[config.mk]
export PLATFORM = asap7
export DESIGN_NAME = bstr_tx_arb
export DESIGN_NICKNAME = d
export VERILOG_FILES = /design/src/rtl/bstr_tx_arb.sv
export SDC_FILE = /design/constraint.sdc
export NUM_CORES = 1
export LEC_CHECK = 0
export BUFFER_PORTS_ARGS = -buffer_cell BUFx2_ASAP7_75t_R
export CAP_MARGIN = 20
export CELL_PAD_IN_SITES_DETAIL_PLACEMENT = 1
export CELL_PAD_IN_SITES_GLOBAL_PLACEMENT = 2
export CORE_ASPECT_RATIO = 0.6
export CORE_MARGIN = 1
export CORE_UTILIZATION = 35
export CORNER = TC
export DETAILED_ROUTE_END_ITERATION = 10
export PLACE_DENSITY_LB_ADDON = 0.1
export SLEW_MARGIN = 20
export SYNTH_ARGS = -nofsm -noshare
export SYNTH_HDL_FRONTEND = slang
export SYNTH_SLANG_ARGS = --single-unit
[constraint.sdc]
# times in ps, capacitances in fF
create_clock -name clk -period 650 [get_ports clk]
set_input_delay 65 -clock clk [delete_from_list [all_inputs] [get_ports clk]]
set_output_delay 65 -clock clk [all_outputs]
set_load 0.5 [all_outputs]
[src/rtl/bstr_tx_arb.sv]
`default_nettype none
// ---------------------------------------------------------------------------
// bstr_tx_arb : fixed-priority (hs > tok > data) transmit bitstream scheduler
//   serialises one packet, then appends EOP (SE0,SE0,J) and an idle gap.
// Revision: 1.0
// ---------------------------------------------------------------------------
module bstr_tx_arb #(
   parameter int TOK_LEN  = 32,
   parameter int DATA_LEN = 96,
   parameter int HS_LEN   = 16,
   parameter int IFG      = 2
) (
   input  logic       clk,
   input  logic       rst_b,
   input  logic       tok_req,
   input  logic       data_req,
   input  logic       hs_req,
   input  logic       tok_bit,
   input  logic       data_bit,
   input  logic       hs_bit,
   output logic [2:0] gnt,
   output logic       bstr_out,
   output logic [1:0] bstr_out_ready,
   output logic       eop,
   output logic       busy,
   output logic       done,
   output logic       abort
);

   typedef enum logic [1:0] {
      S_IDLE = 2'd0,
      S_SEND = 2'd1,
      S_EOP  = 2'd2,
      S_GAP  = 2'd3
   } state_t;

   localparam logic [6:0] TOK_LAST  = 7'(TOK_LEN - 1);
   localparam logic [6:0] DATA_LAST = 7'(DATA_LEN - 1);
   localparam logic [6:0] HS_LAST   = 7'(HS_LEN - 1);
   localparam logic [6:0] IFG_LAST  = 7'((IFG > 0) ? (IFG - 1) : 0);

   state_t     state;
   logic [6:0] cnt;
   logic [6:0] len_last;
   logic [1:0] pkt_type;
   logic       aborted;

   logic req_live;
   logic bit_mux;

   assign req_live = |(gnt & {hs_req, data_req, tok_req});
   assign bit_mux  = |(gnt & {hs_bit, data_bit, tok_bit});

   // A granted source dropping its request turns the current bit into idle J.
   always_comb begin
      bstr_out       = 1'b1;
      bstr_out_ready = 2'b00;
      case (state)
         S_SEND: begin
            if (req_live) begin
               bstr_out       = bit_mux;
               bstr_out_ready = pkt_type;
            end
         end
         S_EOP:   bstr_out = (cnt == 7'd2);
         default: bstr_out = 1'b1;
      endcase
   end

   always_ff @(posedge clk or posedge rst_b) begin
      if (rst_b) begin
         state    <= S_IDLE;
         cnt      <= 7'd0;
         len_last <= 7'd0;
         pkt_type <= 2'b00;
         aborted  <= 1'b0;
         gnt      <= 3'b000;
         eop      <= 1'b0;
         busy     <= 1'b0;
         done     <= 1'b0;
         abort    <= 1'b0;
      end else begin
         done  <= 1'b0;
         abort <= 1'b0;
         case (state)
            S_IDLE: begin
               cnt     <= 7'd0;
               aborted <= 1'b0;
               if (hs_req || tok_req || data_req) begin
                  state <= S_SEND;
                  busy  <= 1'b1;
                  if (hs_req) begin
                     gnt      <= 3'b100;
                     pkt_type <= 2'b11;
                     len_last <= HS_LAST;
                  end else if (tok_req) begin
                     gnt      <= 3'b001;
                     pkt_type <= 2'b01;
                     len_last <= TOK_LAST;
                  end else begin
                     gnt      <= 3'b010;
                     pkt_type <= 2'b10;
                     len_last <= DATA_LAST;
                  end
               end
            end
            S_SEND: begin
               if (!req_live || (cnt == len_last)) begin
                  state   <= S_EOP;
                  cnt     <= 7'd0;
                  gnt     <= 3'b000;
                  eop     <= 1'b1;
                  aborted <= !req_live;
                  abort   <= !req_live;
               end else begin
                  cnt <= cnt + 7'd1;
               end
            end
            S_EOP: begin
               if (cnt == 7'd2) begin
                  eop <= 1'b0;
                  cnt <= 7'd0;
                  if (IFG == 0) begin
                     state <= S_IDLE;
                     busy  <= 1'b0;
                  end else begin
                     state <= S_GAP;
                  end
               end else begin
                  cnt <= cnt + 7'd1;
                  if ((cnt == 7'd1) && !aborted) done <= 1'b1;
               end
            end
            S_GAP: begin
               if (cnt == IFG_LAST) begin
                  state <= S_IDLE;
                  busy  <= 1'b0;
                  cnt   <= 7'd0;
               end else begin
                  cnt <= cnt + 7'd1;
               end
            end
            default: state <= S_IDLE;
         endcase
      end
   end

endmodule
`default_nettype wire

[asap7_excerpts/config.mk]
# Excerpt of asap7/config.mk
# A value set with ?= is a default, which the design's own settings replace.
export DONT_USE_CELLS          = *x1p*_ASAP7* *xp*_ASAP7*
export DONT_USE_CELLS          += SDF* ICG*
export IO_PLACER_H             ?= M4
export IO_PLACER_V             ?= M5
export PLACE_DENSITY ?= 0.60
export MIN_ROUTING_LAYER       ?= M2
export MIN_CLK_ROUTING_LAYER   ?= M4
export MAX_ROUTING_LAYER       ?= M7
[asap7_excerpts/tech.lef]
# Excerpt of asap7/lef/asap7_tech_1x_201209.lef
LAYER M2
  TYPE ROUTING ;
  DIRECTION HORIZONTAL ;
  WIDTH 0.018 ;
  PITCH 0.045 0.036 ;
END M2
LAYER M3
  TYPE ROUTING ;
  DIRECTION VERTICAL ;
  PITCH 0.036 ;
  WIDTH 0.018 ;
END M3
LAYER M4
  TYPE ROUTING ;
  DIRECTION HORIZONTAL ;
  PITCH 0.048 ;
  WIDTH 0.024 ;
END M4
LAYER M5
  TYPE ROUTING ;
  DIRECTION VERTICAL ;
  PITCH 0.048 ;
  WIDTH 0.024 ;
END M5
LAYER M6
  TYPE ROUTING ;
  DIRECTION HORIZONTAL ;
  PITCH 0.064 ;
  WIDTH 0.032 ;
END M6
LAYER M7
  TYPE ROUTING ;
  DIRECTION VERTICAL ;
  PITCH 0.064 ;
  WIDTH 0.032 ;
  TYPE ROUTING ;
  DIRECTION VERTICAL ;
END M7
# Excerpt of asap7/lef/asap7sc7p5t_28_R_1x_220121a.lef
SITE asap7sc7p5t
  CLASS CORE ;
  SIZE 0.054 BY 0.270 ;
END asap7sc7p5t
[asap7_excerpts/setRC.tcl]
# Excerpt of asap7/setRC.tcl
# kohm/um and fF/um, for estimates until the routed wires are extracted.
set_layer_rc -layer M2 -resistance 4.62311E-02 -capacitance 1.84542E-01
set_layer_rc -layer M3 -resistance 3.63251E-02 -capacitance 1.53955E-01
set_layer_rc -layer M4 -resistance 2.03083E-02 -capacitance 1.89434E-01
set_layer_rc -layer M5 -resistance 1.93005E-02 -capacitance 1.71593E-01
set_layer_rc -layer M6 -resistance 1.18619E-02 -capacitance 1.76146E-01
set_layer_rc -layer M7 -resistance 1.25311E-02 -capacitance 1.47030E-01
set_wire_rc -signal -resistance 3.23151E-02 -capacitance 1.73323E-01
set_wire_rc -clock -resistance 5.13971E-02 -capacitance 1.44549E-01
[asap7_excerpts/cells.lib]
/* Excerpt of the cell library that the flow read, with its values unchanged. It holds, for a
   selection of cell families, the type with the most instances after synthesis. It also covers part
   of the worst setup path after layout. Delay tables are given for some arcs of that path. Where
   several tables fit an arc's edges, the slowest sets its delay; tables that set no delay on this
   path are left out. All files have the units and conditions of the first. Other cells, attributes
   and tables are omitted. */
/* asap7/lib/NLDM/asap7sc7p5t_AO_RVT_TT_nldm_211120.lib.gz */
library (asap7sc7p5t_AO_RVT_TT_nldm_211120) {
  delay_model : table_lookup;
  capacitive_load_unit (1,ff);
  leakage_power_unit : "1pW";
  time_unit : "1ps";
  voltage_unit : "1V";
  input_threshold_pct_fall : 50;
  input_threshold_pct_rise : 50;
  nom_temperature : 25;
  nom_voltage : 0.7;
  output_threshold_pct_fall : 50;
  output_threshold_pct_rise : 50;
  slew_lower_threshold_pct_fall : 10;
  slew_lower_threshold_pct_rise : 10;
  slew_upper_threshold_pct_fall : 90;
  slew_upper_threshold_pct_rise : 90;
  operating_conditions (PVT_0P7V_25C) {
    process : 1;
    temperature : 25;
    voltage : 0.7;
  }
  lu_table_template (delay_template_7x7_x1) {
    variable_1 : input_net_transition;
    variable_2 : total_output_net_capacitance;
  }
  cell (AO21x1_ASAP7_75t_R) {
    area : 0.08748;
    pin (Y) {
      direction : output;
      function : "(A1 * A2) + (B)";
      timing () {
        related_pin : "B";
        timing_sense : positive_unate;
        timing_type : combinational;
        when : "(!A1 * A2)";
        cell_rise (delay_template_7x7_x1) {
          index_1 ("5, 10, 20, 40, 80, 160, 320");
          index_2 ("0.72, 1.44, 2.88, 5.76, 11.52, 23.04, 46.08");
          values ( \
            "13.7514, 16.8361, 22.6744, 34.1131, 56.8478, 102.229, 192.947", \
            "15.5146, 18.6053, 24.4576, 35.9069, 58.6537, 104.035, 194.757", \
            "18.483, 21.5831, 27.4473, 38.9215, 61.6826, 107.088, 197.803", \
            "22.6296, 25.7789, 31.7062, 43.225, 65.9805, 111.4, 202.116", \
            "28.2606, 31.4882, 37.377, 48.9099, 71.7842, 117.224, 207.939", \
            "35.554, 38.9825, 44.9759, 56.4801, 79.2972, 124.937, 215.767", \
            "44.4972, 48.3504, 54.6345, 66.1689, 88.9844, 134.457, 225.524" \
          );
        }
      }
    }
    pin (A1) {
      direction : input;
      capacitance : 0.556025;
    }
    pin (A2) {
      direction : input;
      capacitance : 0.57002;
    }
    pin (B) {
      direction : input;
      capacitance : 0.570737;
    }
  }
}
/* asap7/lib/NLDM/asap7sc7p5t_INVBUF_RVT_TT_nldm_220122.lib.gz */
library (asap7sc7p5t_INVBUF_RVT_TT_nldm_211120) {
  lu_table_template (delay_template_7x7_x1) {
    variable_1 : input_net_transition;
    variable_2 : total_output_net_capacitance;
  }
  cell (INVx1_ASAP7_75t_R) {
    area : 0.04374;
    leakage_power () {
      value : 51.1588;
    }
    pin (Y) {
      direction : output;
      function : "!A";
      timing () {
        related_pin : "A";
        timing_sense : negative_unate;
        timing_type : combinational;
        cell_fall (delay_template_7x7_x1) {
          index_1 ("5, 10, 20, 40, 80, 160, 320");
          index_2 ("0.72, 1.44, 2.88, 5.76, 11.52, 23.04, 46.08");
          values ( \
            "6.00518, 8.39622, 13.0781, 22.4237, 41.1426, 78.379, 153.031", \
            "7.71302, 10.1596, 14.8368, 24.1492, 42.761, 80.0613, 154.617", \
            "10.1061, 13.3743, 18.4017, 27.697, 46.399, 83.5346, 158.105", \
            "13.269, 17.8226, 24.5832, 35.049, 53.655, 90.7296, 165.181", \
            "17.3575, 23.7179, 33.1966, 47.1425, 68.0362, 105.158, 179.514", \
            "22.5185, 31.2389, 44.3655, 63.7283, 92.1292, 134.491, 208.906", \
            "28.6074, 40.4989, 58.5851, 85.3283, 124.678, 182.428, 267.697" \
          );
        }
      }
    }
    pin (A) {
      direction : input;
      capacitance : 0.619928;
    }
  }
}
/* asap7/lib/NLDM/asap7sc7p5t_SEQ_RVT_TT_nldm_220123.lib */
library (asap7sc7p5t_SEQ_RVT_TT_nldm_220123) {
  cell (DFFASRHQNx1_ASAP7_75t_R) {
    area : 0.37908;
    leakage_power () {
      value : 288.555;
    }
    pin (QN) {
      direction : output;
      function : "IQN";
    }
    pin (CLK) {
      direction : input;
      capacitance : 0.462899;
    }
    pin (D) {
      direction : input;
      capacitance : 0.561679;
    }
    pin (RESETN) {
      direction : input;
      capacitance : 0.73979;
    }
    pin (SETN) {
      direction : input;
      capacitance : 1.07945;
    }
    ff (IQN,IQNN) {
      clear : "!SETN";
      clocked_on : "CLK";
      next_state : "!D";
      preset : "!RESETN";
    }
  }
}
/* asap7/lib/NLDM/asap7sc7p5t_SIMPLE_RVT_TT_nldm_211120.lib.gz */
library (asap7sc7p5t_SIMPLE_RVT_TT_nldm_211120) {
  cell (NAND2x1_ASAP7_75t_R) {
    area : 0.08748;
    leakage_power () {
      value : 91.2355;
    }
    pin (Y) {
      direction : output;
      function : "(!A) + (!B)";
    }
    pin (A) {
      direction : input;
      capacitance : 0.990183;
    }
    pin (B) {
      direction : input;
      capacitance : 0.990331;
    }
  }
}
After elaboration in Yosys (flattened, before gate mapping)
Cells that the tools add are included.

word-level totals
  flip-flop bits (word level) = 26
  input bits = 8
  output and inout bits = 10
  logic and storage cells = 76

cells by class
  add/subtract/negate cells = 1
  eq/ne operators = 10
  mux-type cells = 35
  bitwise logic cells = 2
  reductions and logical operators = 18

operators with widths
  cell                                           count
  two-way mux 7 bit                              5
  one-hot mux 7 bit (4 select lines)             1
  two-way mux 2 bit                              9
  two-way mux 1 bit                              11
  two-way mux 3 bit                              3
  AND reduction 3 bit                            3
  inequality test 2 bit, second input constant   4
  one-hot mux 1 bit (2 select lines)             4
  one-hot mux 2 bit (4 select lines)             1
  adder 7 x 1 -> 7 bit, second input constant    1
  == test 7 x 1 -> 1 bit, second input constant  1
  == test 7 x 2 -> 1 bit, second input constant  1
  == test 7 bit                                  1
  bitwise AND 3 bit                              2
  one-hot mux 3 bit (2 select lines)             1
  nonzero test 2 bit                             3
  OR reduction 3 bit                             2
  == test 2 bit, second input constant           2
  AND reduction 2 bit                            2
  AND reduction 4 bit                            1
  logical OR 1 bit                               3
  == test 2 x 1 -> 1 bit, second input constant  1
  logical NOT 1 bit                              2
  logical NOT 2 bit                              1
  logical AND 1 bit                              1

Longest topological paths before layout
  depth after elaboration = 6
  depth in mapped cells = 6
  gate-level depth less buffers = 5

Least setup slack after synthesis
Ideal clock, no wire load.

  path kind = register -> register
  from = register cnt[1]
  to = register cnt[6]
  library setup time = 7.7 ps
  arrival = 256.6 ps
  data required time = 642.3 ps
  slack = 385.7 ps
  stages on the path, launching flop included = 7
  buffers on the path = 1
  period minus slack after synthesis = 264.3 ps
  cells stage by stage = DFFASRHQNx1 BUFx6f OR4x2 OAI22x1 AOI211x1 OR3x2 AND2x4

between the ends
  cells in the longest elaborated chain, start to end = 4
  elaborated cells on any way between the ends = 9
  classes of those cells = add/sub: 1; eq/ne: 3; mux: 4; reduce/logical: 1

RTL lines
  item                                                          RTL line  source
  start: declaration                                            43        logic [6:0] cnt;
  start signal: assignment                                      116       cnt <= cnt + 7'd1;
  start signal: assignment                                      130       cnt <= cnt + 7'd1;
  start signal: assignment                                      140       cnt <= cnt + 7'd1;
  branches (longest 3 deep; another with adder 7 x 1 -> 7 bit)  -
  one-hot mux 7 bit (4 select lines) (*)                        85        case (state)

Every way passes the cells marked *.
A chain may end at the register's enable or synchronous reset.

Worst setup path in the final report
  from = register state[1]
  to = output port bstr_out

between the ends
  cells in the longest elaborated chain, start to end = 2
  elaborated cells on any way between the ends = 3
  classes of those cells = eq/ne: 2; mux: 1

RTL lines
  item                                                     RTL line  source
  start: declaration                                       42        state_t state;
  start signal: assignment                                 72        state <= S_IDLE;
  start signal: assignment                                 90        state <= S_SEND;
  start signal: assignment                                 109       state <= S_EOP;
  == test 2 bit or == test 2 x 1 -> 1 bit (tied branches)  58        case (state)
  one-hot mux 1 bit (2 select lines) (*)                   58
  end: declaration                                         22        output logic bstr_out,

Mark *: on every way between the ends. The rest lies on a longest branch, timed or not.

The excerpt's cells in the synthesized netlist
instances and area
  library cell                   count  total area (µm²)
  DFFASRHQNx1                    22     8.340
  INVx1                          19     0.831
  NAND2x1                        10     0.875
  AO21x1                         8      0.700
  types not in the excerpt (28)  60     6.823
  all cells                      119    17.569

Cell delays on the worst setup path of the routed design
With extracted wires. A load is pins plus wire; the timer also models wire resistance, so a delay can differ from the table's value at that load.

launch
  path kind = register -> output
  launch clock arrival = 48.7 ps

arc by arc
  library cell  pins       edge in and out  input wire delay (ps)  input slew (ps)  fanout  output load (fF)  arc delay (ps)  output arrival (ps)
  DFFASRHQNx1   CLK to QN  rise to rise     0.0                    38.5             13      11.12             111.6           160.3
  INVx1         A to Y     rise to fall     0.7                    111.9            2       1.86              29.8            190.9
  NAND2x1       B to Y     fall to rise     0.2                    36.1             2       1.92              23.7            214.7
  AO21x1        B to Y     rise to rise     0.1                    39.5             3       2.57              30.2            245.0
  OA21x2        B to Y     rise to rise     0.4                    27.9             1       0.81              25.2            270.6
  BUFx2         A to Y     rise to rise     0.1                    9.6              1       0.64              17.0            287.7

end of the path
  arrival = 287.7 ps
  data required time = 585.0 ps
  slack = 297.3 ps

==> results.toml <==
[floorplanning]
core_area_um2 = 49.0
die_h_um = 7.49
num_rows = 20
ios = 18
initial_core_util_pct = 35.9
dieArea_um2 = 83.5
dieWidth_um = 11.1

[route]
drt_iter0_markers = 14
drc = 0
drt-pass1-iter-count = 3
wl_per_cell_um = 1.78
route.vias.total = 1173
viasPerCell = 5.95
drt.antenna.violating_nets = 0
wl_um = 350

[synthesis]
async_flop_share_pct = 100
synth-seq-cells = 22
yosys.area.top_type_share_pct = 47.5
synth_warnings = 1
synth.top_cells.by_area = "DFFASRHQNx1 (47%), NAND2x1 (5.0%), INVx1 (4.7%), AO21x1 (4.0%), AND3x1 (3.5%)"
syn_area_um2 = 17.6
synth-seq-area-share_pct = 47.5
synth_cell_types = 32
synth_cells = 119
syn_avg_cell_area_um2 = 0.148
synth_ff_type = "DFFASRHQNx1"
synth.most_common_cell = "DFFASRHQNx1"
synth_top_area_cell = "DFFASRHQNx1"
synthTopCellsByCount = "DFFASRHQNx1 (22), INVx1 (19), NAND2x1 (10), AO21x1 (8), AND3x1 (7)"

[cts]
cts_tree = "done"
h-tree-depth = 1
cts_max_path_buffers = 2
numCtsBuffers = 3
cts.repair.resized = 0
cts.hold.buffers_added = 0
clk_pin_slew_worst_paths_ps = 39
postCtsSetupRepairBufs = 0
clkLatencyLatePin_ps = 49
root_buffer = "BUFx2"
cts_sinks = 22

[place]
pre_cts_slack_ps = 359
dp_hpwl_um = 275
gp_congestion = 0.533
port_buffers = 17

[worst_setup_path]
crit_path_max_fanout = 13
crit_type = "reg -> out"
critPathLaunchType = "register"
startpoint = "state[1]"
worstPathArrival_ps = 288
cp-end-kind = "primary output"
r2r-start = "cnt[1]"
worstPathRequired_ps = 585

[cells_and_area]
drive_above_1_share_pct = 29.9
multiInputGateArea_um2 = 8.06
seqCellArea_um2 = 8.34
area_growth_pct = 18.5
antenna_cells = 0
fillCellCount = 319
nets = 167

[timing]
slew_viol_final = 0
hold_violations = 0
setup_ws_ps = 297
tightestPinTransition_ps = 192
min_period_over_period_pct = 54.3
finalHoldWorstSlack_ps = 43.8
fmax_mhz = 2840
slew_headroom_pct = 40.1
rsz0062_at_grt = "false"
setup_violations = 0
period_minus_slack_ps = 353
fin_setup_tns_ps = 0
clock_skew_ps = 5.39

[power]
ir_drop_mv = 1.88
leakage_nw = 13.7
power_density_nw_per_um2 = 7750

[flow_run]
maxCapViolCount = 0

[grt]
grt_pass1_vias = 1084
grt_max_degree = 23
grt_pass1_wl_um = 570
grt_overflow = 0
grtUsageTotal_pct = 5.40

[min_path]
holdCritPathClass = "in -> reg"
hp-start = "hs_req"

[status]
outcome = "completed"
report_power, final:
group          internal, W  leakage (nW)  switching [W]
Combinational    0.0000393          9.88      0.0000377
Sequential       0.0000517          3.63      0.0000159
Clock           0.00000485         0.205      0.0000120
Total            0.0000959          13.7      0.0000655
layout make-up:
type / instances / area share, %
timing repair buffer: 17 / 5.95
tap: 40 / 5.60
sequential: 22 / 40.1
inverter: 19 / 3.99
clock buffer: 3 / 1.05
multi-input combinational: 74 / 38.7
tie: 22 / 4.62
registers in the layout, indices dropped and copies added (netlist names):
register	count
len_last	3
abort	1
busy	1
cnt	7
state	2
gnt	3
eop	1
done	1
pkt_type	2
aborted	1
critical path, cell delays in order, from the launching register on:
cell and delay, ps:
DFFASRHQNx1 112, INVx1 30, NAND2x1 24, AO21x1 30, OA21x2 25, BUFx2 17
worst paths after layout:
kind	to	slack (ps)	depth (start not counted)
max	bstr_out	297	5
min	gnt[2]	44	3
max reg2reg	cnt[5]	358	5
min reg2reg	pkt_type[0]	59	1
max in group asynchronous	gnt[1]	558	2
min in group asynchronous	cnt[2]	59	2
routing by layer:
metal	GRT usage, %	vias to the layer above	wire, um
M7	0	-	0
M6	0	0	0
M5	0.760	0	5
M4	2.48	8	21
M3	9.33	37	152
M2	14.1	669	170
M1	-	459	-
metrics by stage:
step	util, %	cells	power, W	cell area (um^2)
floorplan	-	140	0.000133	18.5
global placement	42.1	194	0.000146	20.6
detailed placement	42.1	194	0.000146	20.6
CTS	42.5	197	0.000163	20.8
global route	42.5	197	0.000169	20.8
finish	42.5	197	0.000161	20.8
cell families after synthesis:
logic type / synth area share [%]
AOI/OAI and AO/OA: 19.6
and+or+nand+nor: 23.6
other: 0.249
buffers and inverters: 6.39
xor gates and xnor gates: 2.74
DFF: 47.5
cells in the final DEF, fill, tap and decap left out, drive strengths merged, types with 2 or more instances in the layout:
cell type	Yosys	final
DFFASRHQN	22	22
TIEHI	1	22
BUF	3	20
INV	19	19
AND3	11	11
NAND2	10	10
AO21	8	8
OA21	6	6
OR3	6	6
AND2	5	5
NOR2	3	3
OAI21	3	3
AOI21	3	3
XNOR2	2	2
OAI22	2	2
OR2	2	2
AO222	2	2
OR4	2	2
No activity file was read; power rests on OpenSTA's default activity.
